File: src/rtl/gen_lane_packer_if.sv
// Handshake bundle for gen_lane_packer: a narrow beat stream in, a wide packed word out.
// The master side drives beats and accepts words; the slave side is the packer itself.
interface gen_lane_packer_if #(
   parameter int unsigned LANE_WIDTH = 4,
   parameter int unsigned LANES      = 4
) ();

   logic                        in_valid;
   logic                        in_ready;
   logic [LANE_WIDTH-1:0]       in_data;
   logic                        in_last;
   logic                        out_valid;
   logic                        out_ready;
   logic [LANES*LANE_WIDTH-1:0] out_data;
   logic [LANES-1:0]            out_keep;
   logic                        out_last;

   modport master (
      output in_valid, in_data, in_last, out_ready,
      input  in_ready, out_valid, out_data, out_keep, out_last
   );

   modport slave (
      input  in_valid, in_data, in_last, out_ready,
      output in_ready, out_valid, out_data, out_keep, out_last
   );

endinterface

File: src/rtl/gen_lane_packer.sv
// Gathers LANES narrow beats into one wide word. A beat with in_last closes the word
// early, leaving unwritten lanes at zero with their keep bits clear.
// The interface instance must carry the same LANE_WIDTH/LANES as this module.
module gen_lane_packer #(
   parameter int unsigned LANE_WIDTH = 4,
   parameter int unsigned LANES      = 4,
   parameter bit          LSB_FIRST  = 1'b1
) (
   input logic              clk,
   input logic              rst_n,
   gen_lane_packer_if.slave bus
);

   localparam int unsigned     IdxW    = (LANES > 1) ? $clog2(LANES) : 1;
   localparam logic [IdxW-1:0] LastIdx = IdxW'(LANES - 1);

   typedef enum logic [0:0] {StFill, StHold} state_e;

   state_e                      state_q;
   logic [IdxW-1:0]             idx_q;
   logic                        out_valid_q;
   logic                        out_last_q;

   logic                        in_ready;
   logic                        accept;
   logic                        clear_all;
   logic                        close_word;
   logic [IdxW-1:0]             wr_idx;
   logic [IdxW-1:0]             tgt;
   logic [LANES*LANE_WIDTH-1:0] data;
   logic [LANES-1:0]            keep;

   // A held word frees the block only in the cycle the consumer takes it.
   assign in_ready  = (state_q == StFill) || bus.out_ready;
   assign accept    = bus.in_valid && in_ready;
   assign clear_all = (state_q == StHold) && bus.out_ready;

   // A beat accepted while a word is being drained always starts the next word.
   assign wr_idx     = (state_q == StFill) ? idx_q : '0;
   assign tgt        = LSB_FIRST ? wr_idx : (LastIdx - wr_idx);
   assign close_word = (wr_idx == LastIdx) || bus.in_last;

   // Fill/hold sequencing with registered out_valid and out_last.
   always_ff @(posedge clk or negedge rst_n) begin
      if (!rst_n) begin
         state_q     <= StFill;
         idx_q       <= '0;
         out_valid_q <= 1'b0;
         out_last_q  <= 1'b0;
      end else begin
         case (state_q)
            StFill: begin
               if (accept) begin
                  if (close_word) begin
                     state_q     <= StHold;
                     out_valid_q <= 1'b1;
                     out_last_q  <= bus.in_last;
                     idx_q       <= '0;
                  end else begin
                     idx_q <= idx_q + 1'b1;
                  end
               end
            end
            StHold: begin
               if (bus.out_ready) begin
                  if (accept && close_word) begin
                     state_q     <= StHold;
                     out_valid_q <= 1'b1;
                     out_last_q  <= bus.in_last;
                     idx_q       <= '0;
                  end else if (accept) begin
                     state_q     <= StFill;
                     out_valid_q <= 1'b0;
                     out_last_q  <= 1'b0;
                     idx_q       <= IdxW'(1);
                  end else begin
                     state_q     <= StFill;
                     out_valid_q <= 1'b0;
                     out_last_q  <= 1'b0;
                     idx_q       <= '0;
                  end
               end
            end
            default: state_q <= StFill;
         endcase
      end
   end

   for (genvar i = 0; i < LANES; i++) begin : g_lane
      localparam int unsigned Off = int'(i) * LANE_WIDTH;

      logic [LANE_WIDTH-1:0] lane_q;
      logic                  keep_q;
      logic                  wr;

      assign wr = accept && (tgt == IdxW'(i));

      // Lane storage: a write wins over the drain clear so a new word can start at once.
      always_ff @(posedge clk or negedge rst_n) begin
         if (!rst_n) begin
            lane_q <= '0;
            keep_q <= 1'b0;
         end else if (wr) begin
            lane_q <= bus.in_data;
            keep_q <= 1'b1;
         end else if (clear_all) begin
            lane_q <= '0;
            keep_q <= 1'b0;
         end
      end

      assign data[Off +: LANE_WIDTH] = lane_q;
      assign keep[i]                 = keep_q;
   end

   assign bus.in_ready  = in_ready;
   assign bus.out_valid = out_valid_q;
   assign bus.out_data  = data;
   assign bus.out_keep  = keep;
   assign bus.out_last  = out_last_q;

endmodule

File: src/flat_wrapper.sv
// flat-port wrapper written by rule: the top's interface ports become plain ports
module gen_lane_packer_flat 
#(
   parameter int unsigned LANE_WIDTH = 4,
   parameter int unsigned LANES      = 4,
   parameter bit          LSB_FIRST  = 1'b1
)
  (clk, rst_n, bus_in_valid, bus_in_data, bus_in_last, bus_out_ready, bus_in_ready, bus_out_valid, bus_out_data, bus_out_keep, bus_out_last);
  gen_lane_packer_if #(.LANE_WIDTH(LANE_WIDTH), .LANES(LANES)) bus_i ();
  input logic clk;
  input logic rst_n;
  input wire logic [$bits(bus_i.in_valid)-1:0] bus_in_valid;
  input wire logic [$bits(bus_i.in_data)-1:0] bus_in_data;
  input wire logic [$bits(bus_i.in_last)-1:0] bus_in_last;
  input wire logic [$bits(bus_i.out_ready)-1:0] bus_out_ready;
  output wire logic [$bits(bus_i.in_ready)-1:0] bus_in_ready;
  output wire logic [$bits(bus_i.out_valid)-1:0] bus_out_valid;
  output wire logic [$bits(bus_i.out_data)-1:0] bus_out_data;
  output wire logic [$bits(bus_i.out_keep)-1:0] bus_out_keep;
  output wire logic [$bits(bus_i.out_last)-1:0] bus_out_last;
  assign bus_i.in_valid = bus_in_valid;
  assign bus_i.in_data = bus_in_data;
  assign bus_i.in_last = bus_in_last;
  assign bus_i.out_ready = bus_out_ready;
  assign bus_in_ready = bus_i.in_ready;
  assign bus_out_valid = bus_i.out_valid;
  assign bus_out_data = bus_i.out_data;
  assign bus_out_keep = bus_i.out_keep;
  assign bus_out_last = bus_i.out_last;
  gen_lane_packer #(.LANE_WIDTH(LANE_WIDTH), .LANES(LANES), .LSB_FIRST(LSB_FIRST)) u_core (.clk(clk), .rst_n(rst_n), .bus(bus_i));
endmodule
File: config.mk
export PLATFORM = ihp-sg13g2
export DESIGN_NAME = gen_lane_packer_flat
export DESIGN_NICKNAME = d
export VERILOG_FILES = /design/src/rtl/gen_lane_packer_if.sv /design/src/rtl/gen_lane_packer.sv /design/src/flat_wrapper.sv
export SDC_FILE = /design/constraint.sdc
export NUM_CORES = 1
export LEC_CHECK = 0
export BUFFER_PORTS_ARGS = -buffer_cell sg13g2_buf_2
export CAP_MARGIN = 10
export CORE_AREA = 18 18 89 92
export DETAILED_ROUTE_END_ITERATION = 10
export DIE_AREA = 0 0 107 110
export GPL_TIMING_DRIVEN = 1
export PLACE_DENSITY_LB_ADDON = 0.3
export SETUP_SLACK_MARGIN = 0.1
export SYNTH_ARGS = -nofsm -noshare
export SYNTH_HDL_FRONTEND = slang
export SYNTH_SLANG_ARGS = --single-unit
File: constraint.sdc
create_clock -name clk -period 1.35 [get_ports clk]
set_clock_uncertainty 0.15 [all_clocks]
set_input_delay 0.0675 -clock clk [delete_from_list [all_inputs] [get_ports clk]]
set_output_delay 0.0675 -clock clk [all_outputs]
set_load 0.02 [all_outputs]
==> impl_results.md, run 1 <==
* CTS root buf: buf_4
* Layout cell share with drive strength beyond 1 at 25.5%
* Post-DR wirelength/cell at 23.9 microns
* RSZ-0062 raised after global routing: no
* Core area at 0.00507 sq mm
* Post-Synthesis Cells at 115
* Port buffer count at 31
* Fillers at 289
* Area growth from synthesis to layout at 20.8%
* Post-Syn Area at 0.00217 sq mm
* Hold-critical path depth at 4
* Vias at 884
* Final WL at slightly below 4000 microns
* Post-synthesis sequential area ratio at around 56%
* Metal4 routed WL at 2 microns
* Multiplexer area fraction after synthesis at between 10% and 20%
* Largest net degree at the start of global routing at 9
* Chip height at around 110 microns
* HP Class: in2reg
* Tot GR Track Use at 4.89%
* Final HPWL DP at 2940 microns
* Clock Sinks at 25
* Sw power at 0.359 mW
* Metal2 Routed Length at 1970 microns
* Worst slew margin at 91.7%
* Initial DRC Count at 61
* CP Capture Type: flop
* DR DRC count at 0
* RR Startpoint: u_core.idx_q[1]
* CTS HTree Levels at 2
* Slowest Stage Delay on Critical Path at roughly 0.25 ns
* Crit-path cells: nand3b_1 -> nor2_2 -> mux2_1
* CTS Buffer Depth at 2
* Status: finished clean
* Compound-gate portion of the synthesized area at between 10% and 20%
* Fin util at approximately half
* Synth Net Count at 124
* Reg2Reg Depth at 3
* Critical Path Fanout Max at 6
* Routability Congestion at about 0.48
* Vias/cell at 5.49
* First-pass GRT wire length at roughly 6200 microns
* Area leader, netlist: dfrbpq_1
* Sequential share of power at 66.1%
* TNS Setup at 0 ns
* Synthesis Warnings at 1
* ANT cells at 0
* XOR/XNOR share of the synthesized area at 0%
* Yosys reg bits at 25
* Hold Violations, Final at 0
* Int Pwr at between 1 and 1.5 mW
* Distinct cell type count after synthesis at 19
* Clock group share of total power at around 17%
* Num CTS Buffers at 5
* CTS clk-pin slew, worst paths at 0.05 ns
* CP Data Required Time at between 1 and 1.5 ns
* CP Class: reg2reg
* Worst path top cell family by delay: simple AND/OR/NAND/NOR gates
* Sw Ratio at 20.3%
* Final worst path period share at 83.2%
* Post-synthesis simple-gate area fraction at 15.5%
* R2R Path End: u_core.g_lane[3].lane_q[2]
* Worst skew pair latency at 0.19 ns
* Row count at 19
* IO Pins at 32
* Final setup fails at 0
* Startpoint Class: flop
* Main combinational cell family by area after synthesis: simple AND/OR/NAND/NOR gates
* Antenna violations before repair at 0
* Worst R2R Setup Slack at 0.23 ns
* Top cells by area, synth: dfrbpq_1 56%, mux2_1 10%, and2_1 7.9%
* Vias in the first global route at 963
* Maxcap violations at 0
* Buf/Inv on CP at 0
* NumNets Final at 169
* GRT overflow at 0
* FMAX at 891 MHz
* TritonRoute pass-1 iters at 3
* Yosys top cell area share at 56.5%
* Setup bufs post-CTS at 0
* Combinational power share at 16.7%
* Final slew viol count at 0
* Max-fanout violation count at 0
* Chip width at 107 microns
* Leakage at 167 nW
* Top FF cell, synth: dfrbpq_1
* Initial Utilization at between 40% and 50%
* Crit. path cell count at 3
* Post-layout min period at approximately 1.1 ns
* Critical path data arrival time at about 1.1 ns
* Syn_area_per_cell at 18.9 sq um
* CTS tree: done
* Die ar. at 0.0118 sq mm
* PD cells at 675 mW/mm^2
* Worst-Margin Slew at roughly 0.21 ns
* Worst Hold Path EP: u_core.idx_q[0]
* Routed Antenna Nets at 0
* Peak supply drop at 3.48 mV
* Tapcells at 0
* Worst hold start: bus_in_valid
* Slowest CP cell: dfrbpq_1
* Metal3 WL at between 1500 and 2000 microns
## through the flow
step / setup WS (ns) / cell area [sq um] / hold slack [ns] / cells / power [mW]
finish: 0.227 / 2620 / 0.0139 / 161 / 1.77
global route: 0.144 / 2620 / 0.00531 / 161 / 1.85
CTS: 0.114 / 2610 / 0.00612 / 161 / 1.78
detailed placement: 0.242 / 2410 / 0.145 / 146 / 1.47
global placement: 0.239 / 2410 / 0.142 / 146 / 1.46
floorplan: 0.285 / 2170 / 0.0145 / 115 / 1.36
## layer usage
metal / part of all wire (%) / global-route usage, %
Metal3: 49 / 8.39
Metal5: 0 / 0
Metal4: 0.052 / 0
Metal2: 51 / 11.4
## synth_stat cells (2+ instances only)
| cell type | n |
|---|---|
| nor2b_1 | 6 |
| and2_1 | 19 |
| nand2_1 | 4 |
| a21oi_1 | 2 |
| inv_1 | 9 |
| buf_1 | 7 |
| dfrbpq_1 | 25 |
| mux2_1 | 12 |
| a21o_1 | 3 |
| nor2_2 | 2 |
| o21ai_1 | 18 |
## power groups by stage
stage	sequential [mW]	combinational (mW)	clock, mW
after floorplan	1.22	0.147	0
after global placement	1.18	0.285	0
after detailed placement	1.18	0.285	0
after CTS	1.17	0.300	0.315
after global routing	1.18	0.328	0.349
final	1.17	0.296	0.304
## timing repair
item,CTS,global route
gates resized for setup,0,2
hold endpoints to repair,22,0
hold buffers,7,0
endpoints found under the setup margin,0,1
## how the worst max path moves through the flow
stage	slack [ns]	start	to
4_1_cts	0.11	u_core.state_q	bus_in_ready
6_report	0.23	u_core.idx_q[1]	u_core.g_lane[3].lane_q[2]
5_1_grt	0.14	u_core.idx_q[1]	u_core.g_lane[3].lane_q[2]
3_5_place_dp	0.24	u_core.idx_q[1]	u_core.g_lane[3].lane_q[2]
2_1_floorplan	0.29	u_core.state_q	u_core.g_lane[3].lane_q[0]
3_3_place_gp	0.24	u_core.idx_q[1]	u_core.g_lane[3].lane_q[2]
## state kept, by name (all words and copies together) (netlist names)
| signal | count |
|---|---|
| u_core.bus.out_valid | 1 |
| u_core.g_lane.lane_q | 16 |
| u_core.state_q | 1 |
| u_core.idx_q | 2 |
| u_core.bus.out_last | 1 |
| u_core.g_lane.keep_q | 4 |
## layout by cell type (no fill, tap or decap), types with 2 or more instances in the layout
master         netlist  layout
nand2_1              4       4
inv_1                9      12
dfrbpq_1            25      25
mux2_1              12      12
a21oi_1              2       2
buf_4                0       5
o21ai_1             18      18
and2_1              19      19
buf_1                7       7
nor2b_1              6       5
nor2_2               2       2
dlygate4sd3_1        0       7
buf_2                0      32
a21o_1               3       3
## final cells by class
cell class / instances / area [sq um] / share of cell area (%)
Inverter: 9 / 49.0 / 1.87
Timing Repair Buffer: 46 / 455 / 17.4
Clock buffer: 5 / 72.6 / 2.77
Sequential cell: 25 / 1220 / 46.7
Multi-Input combinational cell: 73 / 802 / 30.6
Clock inverter: 3 / 16.3 / 0.623
## cells by family after synthesis
logic type	count (synthesis)
AO/OA/AOI/OAI	25
flip-flops	25
AND/OR/NAND/NOR	36
multiplexers	12
buffers and inverters	17
## tightest hold or removal path, delay by kind of cell
kind | cells | cell delay (ns)
AO/OA/AOI/OAI | 2 | 0.14
buffers and inverters | 1 | 0.08
AND/OR/NAND/NOR | 1 | 0.04
Note: power is estimated with default switching activity, not from simulation.
==> inputs of run 2 (changes only) <==
==> constraint.sdc (replaced) <==
create_clock -name clk -period 1.1 [get_ports clk]
set_clock_uncertainty 0.15 [all_clocks]
set_input_delay 0.055 -clock clk [delete_from_list [all_inputs] [get_ports clk]]
set_output_delay 0.055 -clock clk [all_outputs]
set_load 0.02 [all_outputs]
==> run 2 against run 1 <==
Net effect:
- worst hold slack better by 0.0029 ns
- critical path type unchanged
- die area stayed put
- register-to-register slack worse by 0.17 ns
- critical path depth increased by 2
- setup slack got worse by 0.17 ns
- clock power up 23%
- sequential power grew 23%
- largest power group unchanged
==> impl_results.md, run 2 (synthesis results as in run 1) <==
* Initial DRC Count at 48 (-21%)
* Metal2 Routed Length at 2280 microns (+16%)
* Critical Path Fanout Max at 6 (unchanged)
* IO Pins at 32 (unchanged)
* Metal3 WL at 1860 microns (-0.64%)
* Worst path top cell family by delay: flip-flops
* Core area at 0.00507 sq mm (unchanged)
* RSZ-0062 raised after global routing: yes
* Largest net degree at the start of global routing at 9 (unchanged)
* Worst skew pair latency at 0.20 ns (about the same)
* Vias/cell at 5.53 (+0.69%)
* Final slew viol count at 0 (unchanged)
* Vias in the first global route at 1041 (+8.1%)
* Slowest CP cell: dfrbpq_2
* Peak supply drop at 3.05 mV (-12%)
* CTS HTree Levels at 2 (unchanged)
* Chip width at 107 microns (unchanged)
* Status: finished clean
* Maxcap violations at 0 (unchanged)
* Leakage at 163 nW (-2.8%)
* Post-layout min period at 1.04 ns (-0.0806 ns)
* TritonRoute pass-1 iters at 4 (+1)
* Routed Antenna Nets at 0 (unchanged)
* Crit-path cells: nand3b_1 -> buf_2 -> nor2_2 -> buf_8 -> mux2_1
* First-pass GRT wire length at 6520 microns (+5.2%)
* FMAX at 960 MHz (+7.7%)
* Metal4 routed WL at 33 microns (+1600%)
* Commonest cells after routing, fill and taps aside: 37 x buf_2, 22 x dfrbpq_1, 18 x and2_1, 18 x o21ai_1
* Clock Sinks at 25 (unchanged)
* CP Data Required Time at 1.03 ns (-0.25 ns)
* Port buffer count at 31 (unchanged)
* Largest register by flop count: u_core.g_lane.lane_q
* CTS clk-pin slew, worst paths at 0.05 ns (about the same)
* Area growth from synthesis to layout at 28.0%
* GRT overflow at 0 (unchanged)
* DR DRC count at 0 (unchanged)
* Worst slew margin at 91.0% (-0.72 points)
* Die ar. at 0.0118 sq mm (unchanged)
* TNS Setup at 0 ns (unchanged)
* Hold Violations, Final at 0 (unchanged)
* Slowest Stage Delay on Critical Path at 0.21 ns (-0.04 ns)
* PD cells at 796 mW/mm^2 (+18%)
* CP Capture Type: flop
* Post-DR wirelength/cell at 24.0 microns (+0.44%)
* Top Registers: u_core.g_lane.lane_q (16), u_core.g_lane.keep_q (4), u_core.idx_q (2)
* Worst R2R Setup Slack at 0.06 ns (-0.17 ns)
* Max-fanout violation count at 0 (unchanged)
* Num CTS Buffers at 5 (unchanged)
* Routability Congestion at 0.473 (-1.5%)
* Pwr Total at 2.21 mW (+25%)
* Chip height at 110 microns (unchanged)
* Fillers at 280 (-3.1%)
* Initial Utilization at 42.8% (unchanged)
* Final HPWL DP at 3080 microns (+4.9%)
* Startpoint Class: flop
* Critical path data arrival time at 0.97 ns (-0.08 ns)
* Antenna violations before repair at 0 (unchanged)
* CTS Buffer Depth at 2 (unchanged)
* Tapcells at 0 (unchanged)
* Largest register FFs at 16 (unchanged)
* HP Class: in2reg
* NumNets Final at 182 (+7.7%)
* Row count at 19 (unchanged)
* CTS tree: done
* Final worst path period share at 94.7% (+12 points)
* Vias at 962 (+8.8%)
* Final WL at 4180 microns (+8.5%)
* CTS root buf: buf_4
* CP Class: reg2reg
* Final setup fails at 0 (unchanged)
* Buf/Inv on CP at 2 (+2)
* Layout cell share with drive strength beyond 1 at 30.5% (+5.0 points)
* Tot GR Track Use at 5.15% (+0.27 points)
* Leading cell type in the layout, fill and taps excluded: buf_2
* ANT cells at 0 (unchanged)
* Worst-Margin Slew at 0.227 ns (+0.0181 ns)
==> run 2: changes by cell type in the layout (fill, tap and decap cells not counted) <==
cell,delta
dfrbpq_2,+3
nand2_1,-1
and2_2,+1
buf_2,+5
buf_8,+1
buf_1,+4
dfrbpq_1,-3
nand2_2,+1
buf_4,+1
and2_1,-1
dlygate4sd3_1,+2
==> run 2: layer usage <==
metal | global-route usage, % | vias to the layer above | share of wire, %
Metal1 | - | 516 | -
Metal3 | 8.07 | 10 | 45
Metal4 | 0 | 0 | 0.79
Metal2 | 13.0 | 436 | 55
Metal5 | 0 | - | 0
==> run 2: what timing repair did <==
action	in CTS	in global routing
pin swaps	3	4
resized for setup	5	7
endpoints found under the setup margin	24	19
endpoints found under the hold margin	23	3
hold buffers	8	1
setup buffers	8	2
==> run 2: cell type report <==
| class | instances | area [sq um] | share of cell area [%] |
|---|---|---|---|
| clock buffers | 5 | 72.6 | 2.61 |
| inverters | 9 | 49.0 | 1.76 |
| flip-flops and latches | 25 | 1230 | 44.3 |
| repair buffers | 59 | 601 | 21.6 |
| clock inverters | 3 | 16.3 | 0.588 |
| multi-input cells | 73 | 807 | 29.1 |
==> run 2: worst paths after layout <==
check,from,end,cells past startpoint
max,u_core.state_q,u_core.g_lane[3].lane_q[2],5
min,bus_in_valid,u_core.idx_q[0],4
max reg2reg,u_core.state_q,u_core.g_lane[3].lane_q[2],5
min reg2reg,u_core.g_lane[1].keep_q,u_core.g_lane[1].keep_q,2
max in group asynchronous,rst_n,u_core.g_lane[1].keep_q,3
min in group asynchronous,rst_n,u_core.g_lane[0].keep_q,2
==> run 2: power by group <==
part	total, mW	internal, mW	switching, mW
Clock	0.374	0.176	0.197
Sequential	1.44	1.39	0.0455
Combinational	0.399	0.188	0.211
==> run 2: per-stage QoR <==
step	cells	cell area (sq um)	setup WS (ns)	hold slack (ns)	util, %
floorplan	115	2170	0.0571	0.00201	-
global placement	147	2420	0.0424	0.133	47.8
detailed placement	147	2420	0.0102	0.130	47.8
CTS	171	2730	0.0753	-0.0663	53.8
global route	174	2780	0.0391	0.0262	54.8
finish	174	2780	0.0580	0.0168	54.8
==> run 2: worst reg2reg max path, stage by stage (launching register included) <==
cell	delay (ns)
dfrbpq_2	0.21
nand3b_1	0.15
buf_2	0.12
nor2_2	0.06
buf_8	0.09
mux2_1	0.15
